[src/rtl/sdram_pkg.sv]
// Shared SDRAM controller definitions: command encodings, address constants,
// default timing and the auto-refresh FSM state set.
package sdram_pkg;

  // {cs_n, ras_n, cas_n, we_n}
  localparam logic [3:0] CMD_NOP          = 4'b0111;
  localparam logic [3:0] CMD_PRECHARGE    = 4'b0010;
  localparam logic [3:0] CMD_AUTO_REFRESH = 4'b0001;
  localparam logic [3:0] CMD_MODE_SET     = 4'b0000;
  localparam logic [3:0] CMD_ACTIVE       = 4'b0011;
  localparam logic [3:0] CMD_READ         = 4'b0101;
  localparam logic [3:0] CMD_WRITE        = 4'b0100;

  localparam logic [11:0] ADDR_ALL_BANK = 12'b0100_0000_0000;

  localparam int DEF_T_RP       = 2;
  localparam int DEF_T_RC       = 7;
  localparam int DEF_REF_PERIOD = 780;

  typedef enum logic [3:0] {
    IDLE,
    REQ,
    PRE,
    WAIT_RP,
    AREF1,
    WAIT_RC1,
    AREF2,
    WAIT_RC2,
    END
  } aref_state_t;

endpackage

[src/rtl/sdram_ref_timer.sv]
// Refresh interval timer: free-running interval counter, coalesced pending
// request and sticky overrun detection.
module sdram_ref_timer
  import sdram_pkg::*;
#(
  parameter int REF_PERIOD = DEF_REF_PERIOD
) (
  input  logic sys_clk,
  input  logic sys_rst,
  input  logic flag_init_end,
  input  logic grant,
  output logic pending,
  output logic overrun
);

  localparam int CNT_W = $clog2(REF_PERIOD);

  logic [CNT_W-1:0] cnt_ref;
  logic             tick;

  assign tick = flag_init_end && (cnt_ref == CNT_W'(REF_PERIOD - 1));

  always_ff @(posedge sys_clk or posedge sys_rst) begin
    if (sys_rst) begin
      cnt_ref <= '0;
      pending <= 1'b0;
      overrun <= 1'b0;
    end else begin
      if (!flag_init_end || tick) cnt_ref <= '0;
      else                        cnt_ref <= cnt_ref + 1'b1;

      // A tick landing on the grant cycle starts a fresh request, not an overrun.
      if (!flag_init_end) begin
        pending <= 1'b0;
      end else if (tick) begin
        pending <= 1'b1;
        if (pending && !grant) overrun <= 1'b1;
      end else if (grant) begin
        pending <= 1'b0;
      end
    end
  end

endmodule

[src/rtl/sdram_aref.sv]
// Periodic auto-refresh generator: requests the bus, then issues
// PRECHARGE-all followed by two AUTO_REFRESH commands and an end pulse.
module sdram_aref
  import sdram_pkg::*;
#(
  parameter int REF_PERIOD = DEF_REF_PERIOD,
  parameter int T_RP       = DEF_T_RP,
  parameter int T_RC       = DEF_T_RC
) (
  input  logic        sys_clk,
  input  logic        sys_rst,
  input  logic        flag_init_end,
  input  logic        aref_en,
  output logic        aref_req,
  output logic [3:0]  aref_cmd,
  output logic [11:0] aref_addr,
  output logic        flag_aref_end,
  output logic        aref_overrun
);

  localparam int WAIT_MAX = (T_RC > T_RP) ? T_RC : T_RP;
  localparam int WCNT_W   = $clog2(WAIT_MAX + 1);

  aref_state_t       state;
  logic [WCNT_W-1:0] wcnt;
  logic [WCNT_W-1:0] wcnt_inc;
  logic              grant;
  logic              pending;

  assign grant     = (state == REQ) && aref_en;
  assign wcnt_inc  = wcnt + 1'b1;
  assign aref_addr = ADDR_ALL_BANK;

  sdram_ref_timer #(
    .REF_PERIOD (REF_PERIOD)
  ) u_timer (
    .sys_clk       (sys_clk),
    .sys_rst       (sys_rst),
    .flag_init_end (flag_init_end),
    .grant         (grant),
    .pending       (pending),
    .overrun       (aref_overrun)
  );

  // wcnt counts cycles since the last issued command; the next command
  // goes out on the edge where that distance reaches the timing parameter.
  always_ff @(posedge sys_clk or posedge sys_rst) begin
    if (sys_rst) begin
      state         <= IDLE;
      wcnt          <= '0;
      aref_req      <= 1'b0;
      aref_cmd      <= CMD_NOP;
      flag_aref_end <= 1'b0;
    end else begin
      aref_cmd      <= CMD_NOP;
      flag_aref_end <= 1'b0;
      case (state)
        IDLE: begin
          if (pending) begin
            state    <= REQ;
            aref_req <= 1'b1;
          end
        end
        REQ: begin
          if (aref_en) begin
            state    <= PRE;
            aref_req <= 1'b0;
            aref_cmd <= CMD_PRECHARGE;
            wcnt     <= '0;
          end
        end
        PRE, WAIT_RP: begin
          if (wcnt_inc == WCNT_W'(T_RP)) begin
            state    <= AREF1;
            aref_cmd <= CMD_AUTO_REFRESH;
            wcnt     <= '0;
          end else begin
            state <= WAIT_RP;
            wcnt  <= wcnt_inc;
          end
        end
        AREF1, WAIT_RC1: begin
          if (wcnt_inc == WCNT_W'(T_RC)) begin
            state    <= AREF2;
            aref_cmd <= CMD_AUTO_REFRESH;
            wcnt     <= '0;
          end else begin
            state <= WAIT_RC1;
            wcnt  <= wcnt_inc;
          end
        end
        AREF2, WAIT_RC2: begin
          if (wcnt_inc == WCNT_W'(T_RC)) begin
            state         <= END;
            flag_aref_end <= 1'b1;
            wcnt          <= '0;
          end else begin
            state <= WAIT_RC2;
            wcnt  <= wcnt_inc;
          end
        end
        END: begin
          state <= IDLE;
        end
        default: begin
          state <= IDLE;
        end
      endcase
    end
  end

endmodule

[config.mk]
export PLATFORM = asap7
export DESIGN_NAME = sdram_aref
export DESIGN_NICKNAME = d
export VERILOG_FILES = /design/src/rtl/sdram_pkg.sv /design/src/rtl/sdram_ref_timer.sv /design/src/rtl/sdram_aref.sv
export SDC_FILE = /design/constraint.sdc
export NUM_CORES = 1
export LEC_CHECK = 0
export ABC_AREA = 1
export BUFFER_PORTS_ARGS = -buffer_cell BUFx2_ASAP7_75t_R
export CAP_MARGIN = 15
export CORE_ASPECT_RATIO = 1.1
export CORE_MARGIN = 1.2
export CORE_UTILIZATION = 40
export CORNER = WC
export DETAILED_ROUTE_END_ITERATION = 8
export MAX_ROUTING_LAYER = M5
export PLACE_DENSITY_LB_ADDON = 0.3
export SLEW_MARGIN = 40
export SYNTH_ARGS = -nofsm -noshare
export SYNTH_HDL_FRONTEND = slang
export SYNTH_SLANG_ARGS = --single-unit
[constraint.sdc]
# times in ps, capacitances in fF
create_clock -name sys_clk -period 340 [get_ports sys_clk]
set_clock_uncertainty 15 [all_clocks]
set_input_delay 17 -clock sys_clk [delete_from_list [all_inputs] [get_ports sys_clk]]
set_output_delay 17 -clock sys_clk [all_outputs]
set_load 2 [all_outputs]
---- Word-level counts from Yosys, hierarchy flattened ----
Cells that the tools add are included.
cells by class
  add/subtract/negate cells ............... 2
  equal/unequal tests ..................... 13
  multiplexer cells ....................... 23
  reduce and logical (&&, ||, !) cells .... 17
operator list
  operator                                                         count
  3-bit 2-to-1 mux                                                 7
  4-bit one-hot mux with 5 select lines                            1
  3-bit one-hot mux with 3 select lines                            2
  4-bit by 3-bit == test with 1-bit output, second input constant  4
  4-bit 2-to-1 mux                                                 3
  10-bit by 1-bit adder with 10-bit output, second input constant  1
  10-bit == test, second input constant                            1
  10-bit 2-to-1 mux                                                1
  4-bit by 2-bit == test with 1-bit output, second input constant  2
  1-bit 2-to-1 mux                                                 7
  3-bit AND reduction                                              2
  2-bit OR reduction                                               3
  4-bit by 1-bit == test with 1-bit output, second input constant  1
  4-bit zero test                                                  1
  2-bit AND reduction                                              2
  4-bit OR reduction                                               1
  3-bit by 1-bit adder with 3-bit output, second input constant    1
  3-bit by 2-bit == test with 1-bit output, second input constant  1
  3-bit == test, second input constant                             1
  1-bit logical AND                                                3
  3-bit by 1-bit != test with 1-bit output, second input constant  1
  3-bit nonzero test                                               1
  1-bit zero test                                                  2
  2-bit 2-to-1 mux                                                 1
  other kinds (5)                                                  5
storage, ports and cells
  register bits after elaboration ......... 25
  bits of input ports ..................... 4
  output and inout bits ................... 19
  logic and storage cells ................. 63

---- Depth between registers and ports, before layout ----
Gate-level depths: netlist (run 1).
  depth in word-level cells ............... 5
  depth in mapped cells ................... 7
  mapped depth without buffers ............ 7

---- Modules after synthesis ----
A second synthesis (run 1) with hierarchy kept.
unflattened totals
  cells, all modules ...................... 170
  area, all modules ....................... 22.584 um^2
by module, submodules not included
  module           instances  cells each  area each (um^2)  seq. area each (um^2)
  sdram_aref       1          99          12.437            4.549
  sdram_ref_timer  1          71          10.148            4.549

---- Least setup slack after synthesis (run 1) ----
OpenSTA, ideal clock, no wires.
  path kind ............................... register to register
  start ................................... register state[2]
  end ..................................... register wcnt[0]
  data arrival time ....................... 320.6 ps
  data required time ...................... 286.7 ps
  path slack .............................. -33.9 ps
  stages on the path, launching flop included .. 6
  buffers on the path ..................... 0
  clock period less this slack ............ 373.9 ps
  cell sequence ........................... DFFASRHQNx1 NAND2x1 NOR2x2 NAND2x1 OAI21x1 OAI21x1
between the ends
  cells in the longest elaborated chain, start to end .. 4
RTL lines
  item                                                                                                         RTL line          text
  start, declared                                                                                              sdram_aref.sv:24  aref_state_t state;
  start signal, assigned                                                                                       sdram_aref.sv:49  state <= IDLE;
  start signal, assigned                                                                                       sdram_aref.sv:60  state <= REQ;
  start signal, assigned                                                                                       sdram_aref.sv:66  state <= PRE;
  4-bit by 3-bit == test with 1-bit output / 4-bit by 2-bit == test with 1-bit output (equally long branches)  sdram_aref.sv:57  case (state)
  4-bit OR reduction (no line) / 2-bit OR reduction (equally long branches)                                    -
  3-bit nonzero test (no line)                                                                                 -
  2-bit AND reduction (no line)                                                                                -
  end signal, assigned                                                                                         sdram_aref.sv:79  wcnt <= wcnt_inc;
  end signal, assigned                                                                                         sdram_aref.sv:89  wcnt <= wcnt_inc;
  end signal, assigned                                                                                         sdram_aref.sv:99  wcnt <= wcnt_inc;
  end, declared                                                                                                sdram_aref.sv:25  logic [WCNT_W-1:0] wcnt;
Several ways; a longest one is shown, not always the timed one.
A chain may end at the register's enable or synchronous reset.

---- Worst setup path in the final report (run 1) ----
  start ................................... register state[2]
  end ..................................... register state[0]
between the ends
  cells in the longest elaborated chain, start to end .. 3
RTL lines
  item                                                                                 RTL line
  4-bit by 3-bit == test with 1-bit output (tied with other cells)                     sdram_aref.sv:57
  2-bit OR reduction (tied with other cells)                                           sdram_aref.sv:57
  4-bit one-hot mux with 5 select lines / 2-bit AND reduction (equally long branches)  -
Several ways; a longest one is shown, not always the timed one.

==> results of run 1 <==
-- Yosys cell counts, drive strengths merged --
master	n	share of area, %
DFFASRHQN	24	41
AND2	5	2.2
OAI21	16	8.4
AO221	1	0.66
XOR2	6	4.3
INV	33	6.8
TIELO	1	0.20
OA21	2	0.92
TIEHI	1	0.20
AND4	1	0.53
BUF	14	4.9
NOR3	2	1.4
NAND2	19	7.5
OR4	1	0.46
AOI21	6	3.2
OR3	1	0.39
NAND3	6	4.3
AO21	4	1.6
AND3	3	1.2
NOR2	23	9.6
-- cells by family (layout without fill, tap and decap cells) --
family                    count (synthesis)  after routing
DFF                                      24             24
AOI/OAI and AO/OA                        29             29
xor gates and xnor gates                  6              6
buffers and inverters                    47             89
and+or+nand+nor                          61             61
other                                     2             37
-- registers in the layout, summed over array words and instances (netlist names) --
| register | cells |
|---|---|
| u_timer.pending | 1 |
| wcnt | 3 |
| u_timer.cnt_ref | 10 |
| flag_aref_end | 1 |
| state | 4 |
| aref_req | 1 |
| aref_cmd | 3 |
| u_timer.overrun | 1 |
-- report_power, final --
group / internal (mW) / switching, mW / leakage (nW)
registers: 0.0685 / 0.00752 / 51.6
clock network: 0.00824 / 0.0203 / 3.89
logic: 0.0687 / 0.0967 / 227
-- metal layers --
metal / global-route usage [%] / vias to the layer above / part of all wire (%)
M1: - / 620 / -
M2: 10.6 / 797 / 40
M3: 10.3 / 53 / 50
M4: 0.807 / 11 / 5.5
M5: 2.59 / 0 / 4.1
M6: - / 0 / 0
M7: - / - / 0
-- through the flow --
stage / setup slack, ps / setup TNS, ps / hold slack (ps) / utilization [%] / cells
after floorplan: -5.79 / -46.5 / 3.67 / - / 204
after global placement: -3.01 / -8.73 / 39.6 / 51.6 / 284
after detailed placement: -9.80 / -23.4 / 40.9 / 51.6 / 284
after CTS: -10.7 / -70.0 / 7.28 / 53.7 / 299
after global routing: -24.8 / -242 / 4.51 / 54.8 / 302
final: -10.4 / -52.2 / 6.96 / 54.8 / 302
-- path summary, 6_finish.rpt --
kind / slack, ps / start / cells past startpoint / end
hold / removal: 7 / aref_en / 5 / aref_cmd[0]$_DFF_PP1_
setup reg to reg: -10 / state[2]$_DFFE_PP0P_ / 7 / state[0]$_DFFE_PP0P_
max in group asynchronous: 198 / sys_rst / 6 / state[2]$_DFFE_PP0P_
setup / recovery: -10 / state[2]$_DFFE_PP0P_ / 7 / state[0]$_DFFE_PP0P_
min in group asynchronous: 12 / sys_rst / 5 / aref_cmd[2]$_DFF_PP1_
hold reg to reg: 65 / u_timer.overrun$_DFFE_PP0P_ / 1 / u_timer.overrun$_DFFE_PP0P_
-- cell usage in the layout, fill, tap and decap left out, types with 3 or more instances in the layout --
cell         instances
INVx2                6
BUFx2               45
OAI21x1             16
AOI21x1              6
NOR2x2               3
TIEHIx1             25
AND2x2               3
AO21x1               4
DFFASRHQNx1         24
NOR2x1              20
NAND2x2              4
INVx1               26
BUFx3                8
NAND2x1             15
TIELOx1             12
XOR2x2               6
NAND3x1              5
AND3x1               3
-- critical path: stages, from the launching register on --
cell and delay [ps]:
DFFASRHQNx1 118, BUFx3 48, NOR2x1 23, AND2x2 38, NAND2x1 16, NAND2x1 30, NOR2x1 23, NAND2x1 21
-- repair_timing --
item,CTS,global route
hold buffers,10,0
endpoints found under the setup margin,8,15
gates resized for setup,1,8
setup buffers,1,3
endpoints found under the hold margin,28,0
pin swaps,5,10
-- cell type report --
cell class                 instances  area share [%]
multi-input combinational         96            37.3
tap                               56            5.61
sequential                        24            31.3
clock inverter                     1           0.251
tie                               37            5.56
timing repair buffer              52            13.9
clock buffer                       3           0.752
inverter                          33            5.36
==> flow_summary_export.csv, run 1 <==
group,metric,value,unit
run_status,status,"complete, but fails checks",
run_status,violations,"negative setup slack",
synth,ys_ff_latch,24,
timing,final_max_slew_viol_count,0,
critical_path,end_kind,"register",
timing,hold_viol,0,
pwr,leakagePower,283,nW
routing,antenna_left,0,
synth,synthCells,169,
timing,fin_ws,-10.4,ps
place,gp_congestion,0.566,
finish,multi_input_area,10.8,sq um
critical_path,path_max_fanout,3,
synth,ys_warn_count,1,
synth,synthAdderAreaFrac,0,%
pwr,peakVddDrop,0.00242,V
floorplanning,ios,23,
grt,grt_pass1_vias,1451,
synth,synth.distinct_cells,25,
routing,wl_per_cell,1.20,microns
clock_tree,cts_buffers,3,
timing,final.period_utilization,103,%
critical_path,startpoint_type,"register",
synth,synth_compound_area_share,14.7,%
clock_tree,cts_root_buf,"BUFx2",
place,dpl_cell_area,27.4,sq um
grt,grt_pass1_wl,613,microns
grt,grt_max_degree,17,
routing,wl_m4,20,microns
synth,synth-xor-area-share,4.34,%
routing,wl_m2,144,microns
timing,min_period,350,ps
grt,grtUsageTotal,6.52,%
critical_path,path_class,"reg2reg",
timing,rsz0062_at_grt,"yes",
timing,clock.fmax,2850,MHz
floorplanning,die_height,10.2,microns
finish,seqCellArea,9.10,sq um
floorplanning,initial_utilization,41.7,%
timing,worstMarginPinSlew,79.2,ps
synth,syn_area,22.1,sq um
synth,synth_area_per_cell,0.131,sq um
place,portBuffers,9,
finish,diodes,0,
finish,layout.nets,251,
clock_tree,cts.sinks,24,
routing,routed_via_density,4.90,
routing,drtIter0Drc,23,
min_path,hold_class,"in2reg",
finish,fin_area,29.1,sq um
routing,remaining_drc_errors,0,
floorplanning,design.core.area,53.1,sq um
finish,area_growth,31.4,%
floorplanning,dieArea,96.9,sq um
synth,yosysSeqAreaShare,41.1,%
finish,nFillCells,303,
floorplanning,rows,28,
routing,num_vias,1481,
critical_path,crit_arrival,391,ps
routing,drt_first_pass_iters,4,
critical_path,cp.required,380,ps
timing,relSlewSlack,75.2,%
clock_tree,cts_tree,"done",
clock_tree,clkSlewWorstSetupHoldPaths,64,ps
place,place_hpwl,290,microns
floorplanning,fp.dieW,9.49,microns
synth,synth_comb_area_leader,"simple AND/OR/NAND/NOR gates",
finish,layout-drive-gt1-share,34.6,%
clock_tree,clk_latency,74,ps
synth,yosys.area_share.simple,27.7,%
grt,overflow,0,
timing,setup_viol_count_final,8,
pwr,power.density,9290,mW/mm^2
pwr,power,0.270,mW
clock_tree,htree_levels,1,
clock_tree,clock_path_buffers,2,
run,maxCapViolCount,0,
routing,wl_m3,180,microns
routing,wirelength,362,microns
Note: power is estimated with default switching activity, not from simulation.
==> run 2: changes to the inputs <==
--- a/config.mk
+++ b/config.mk
@@ -15,6 +15,8 @@
 export DETAILED_ROUTE_END_ITERATION = 8
 export MAX_ROUTING_LAYER = M5
 export PLACE_DENSITY_LB_ADDON = 0.3
+export REMOVE_ABC_BUFFERS = 1
+export SKIP_LAST_GASP = 1
 export SLEW_MARGIN = 40
 export SYNTH_ARGS = -nofsm -noshare
 export SYNTH_HDL_FRONTEND = slang
==> run 2 against run 1 <==
Against the previous run: the flow still finishes with violations (negative setup slack); sequential power barely moved; combinational power up 5%; sequential share of layout area up 0.48 points; global-route usage decreased by 0.37 points; clock power fell by 13%; power is 2.3% higher; maximum frequency barely moved; worst hold slack lost 3.4 ps; sequential cell count did not move; non-clock buffer count is 1 lower; first-iteration DRC count up 13%.
==> flow_summary_export.csv, run 2 (synthesis gave the netlist of run 1 again) <==
group,metric,value,unit
run_status,status,"complete, but fails checks",
run_status,violations,"negative setup slack",
min_path,min_from,"aref_en",
timing,relSlewSlack,53.1,%
floorplanning,die_height,10.2,microns
finish,layout.nets,250,
timing,setup_viol_count_final,5,
routing,wl_m2,146,microns
routing,remaining_drc_errors,0,
finish,diodes,0,
timing,min_period,350,ps
pwr,power,0.276,mW
finish,layout_commonest_cell,"BUFx2",
clock_tree,clk_latency,70,ps
routing,wl_m3,169,microns
critical_path,r2r-start,"state[2]$_DFFE_PP0P_",
floorplanning,design.core.area,53.1,sq um
grt,grt_pass1_wl,591,microns
run,maxCapViolCount,0,
place,gp_congestion,0.540,
floorplanning,ios,23,
timing,final.period_utilization,103,%
timing,rsz0062_at_grt,"yes",
critical_path,crit_chain,"BUFx3 -> NAND2x2 -> NOR2x2 -> BUFx6f -> OAI21x1 -> NAND2x1 -> OAI21x1",
pwr,peakVddDrop,0.00252,V
clock_tree,cts_root_buf,"BUFx2",
grt,grt_pass1_vias,1406,
floorplanning,fp.dieW,9.49,microns
place,place_hpwl,288,microns
critical_path,rrSetupSlack,-10,ps
place,pre_cts_ws,-20.2,ps
timing,final_max_slew_viol_count,0,
floorplanning,rows,28,
grt,grtUsageTotal,6.15,%
grt,grt_max_degree,16,
finish,layout-drive-gt1-share,32.4,%
timing,fin_ws,-10.2,ps
critical_path,cp.required,368,ps
min_path,whs_path_depth,4,
clock_tree,clkSlewWorstSetupHoldPaths,57,ps
grt,overflow,0,
routing,antenna_left,0,
pwr,power.density,9640,mW/mm^2
routing,wl_m4,17,microns
timing,hold_viol,0,
clock_tree,cts.sinks,24,
timing,worstMarginPinSlew,150,ps
routing,drt_first_pass_iters,3,
critical_path,crit_arrival,378,ps
critical_path,path_common_cell,"OAI21x1",
critical_path,path_class,"reg2reg",
pwr,leakagePower,275,nW
floorplanning,initial_utilization,41.7,%
clock_tree,htree_levels,1,
finish,largest-register,"u_timer.cnt_ref",
finish,area_growth,29.4,%
routing,num_vias,1502,
critical_path,ff2ff_path_depth,7,
floorplanning,dieArea,96.9,sq um
critical_path,end_kind,"register",
min_path,holdPathEnd,"u_timer.pending$_DFFE_PP0P_",
min_path,hold_class,"in2reg",
routing,drtIter0Drc,26,
clock_tree,cts_buffers,3,
clock_tree,clock_path_buffers,2,
critical_path,slowest_stage,"DFFASRHQNx1",
routing,wl_per_cell,1.17,microns
finish,reg.largest.list,"u_timer.cnt_ref x10, state x4",
finish,final_cell_mix,"BUFx2 (46), INVx1 (27), TIEHIx1 (25), DFFASRHQNx1 (24), NOR2x1 (20)",
routing,routed_via_density,5.01,
clock_tree,cts_tree,"done",
place,portBuffers,9,
critical_path,path_max_fanout,4,
critical_path,startpoint_type,"register",
critical_path,r2r_end,"wcnt[2]$_DFFE_PP0P_",
routing,wirelength,351,microns
timing,clock.fmax,2860,MHz
finish,largest_reg_flops,10,
critical_path,max_stage_delay,106,ps
## run 2: worst max-delay path, delay by kind of cell, from the launching register on
family	cells	cell delay (ps)
AOI/OAI and AO/OA	2	45
DFF	1	106
buffers and inverters	2	72
and+or+nand+nor	3	85
## run 2: area by class of cell
class | instances | area [sq um]
flip-flops and latches | 24 | 9.10
tie cells | 37 | 1.62
multi-input cells | 96 | 10.5
repair buffers | 51 | 4.01
fillers | 288 | 24.4
well taps | 56 | 1.63
clock buffers | 3 | 0.219
inverters | 33 | 1.55
## run 2: how the worst max path moves through the flow
stage	from	endpoint	slack, ps	cells past startpoint
floorplan	state[1]$_DFFE_PP0P_	wcnt[0]$_DFFE_PP0P_	-38	5
global placement	state[3]$_DFFE_PP0P_	wcnt[2]$_DFFE_PP0P_	-12	6
detailed placement	state[3]$_DFFE_PP0P_	wcnt[0]$_DFFE_PP0P_	-20	6
CTS	state[2]$_DFFE_PP0P_	aref_cmd[2]$_DFF_PP1_	-14	7
global route	state[3]$_DFFE_PP0P_	wcnt[0]$_DFFE_PP0P_	-23	6
finish	state[2]$_DFFE_PP0P_	wcnt[2]$_DFFE_PP0P_	-10	7
## run 2: layer usage
metal	share of wire [%]	global-route usage, %
M5	5.1	2.10
M6	0	-
M4	4.8	0.595
M2	42	10.8
M7	0	-
M3	48	9.48
## run 2: where the power goes
group	switching, mW	internal (mW)	total, mW
logic	0.0985	0.0767	0.175
registers	0.00746	0.0685	0.0760
clock network	0.0179	0.00718	0.0250
## run 2: through the flow
stage          utilization, %  setup TNS (ps)  std cells  hold slack [ps]  cell area (sq um)
6_report                 54.0           -28.3        300             3.57               28.7
5_1_grt                  54.0            -128        300            0.938               28.7
4_1_cts                  53.3           -74.6        295             1.17               28.3
3_5_place_dp             51.2           -79.6        284             42.6               27.2
3_3_place_gp             51.2           -51.6        284             42.8               27.2
2_1_floorplan               -            -239        190             3.67               22.6
## run 2: timing repair
action                     4_1_cts  5_1_grt
setup buffers                    2        5
hold buffers                     6        0
hold endpoints to repair        27        0
gates resized for setup          8        1
pin swaps                        9        6
setup endpoints to repair       10       13
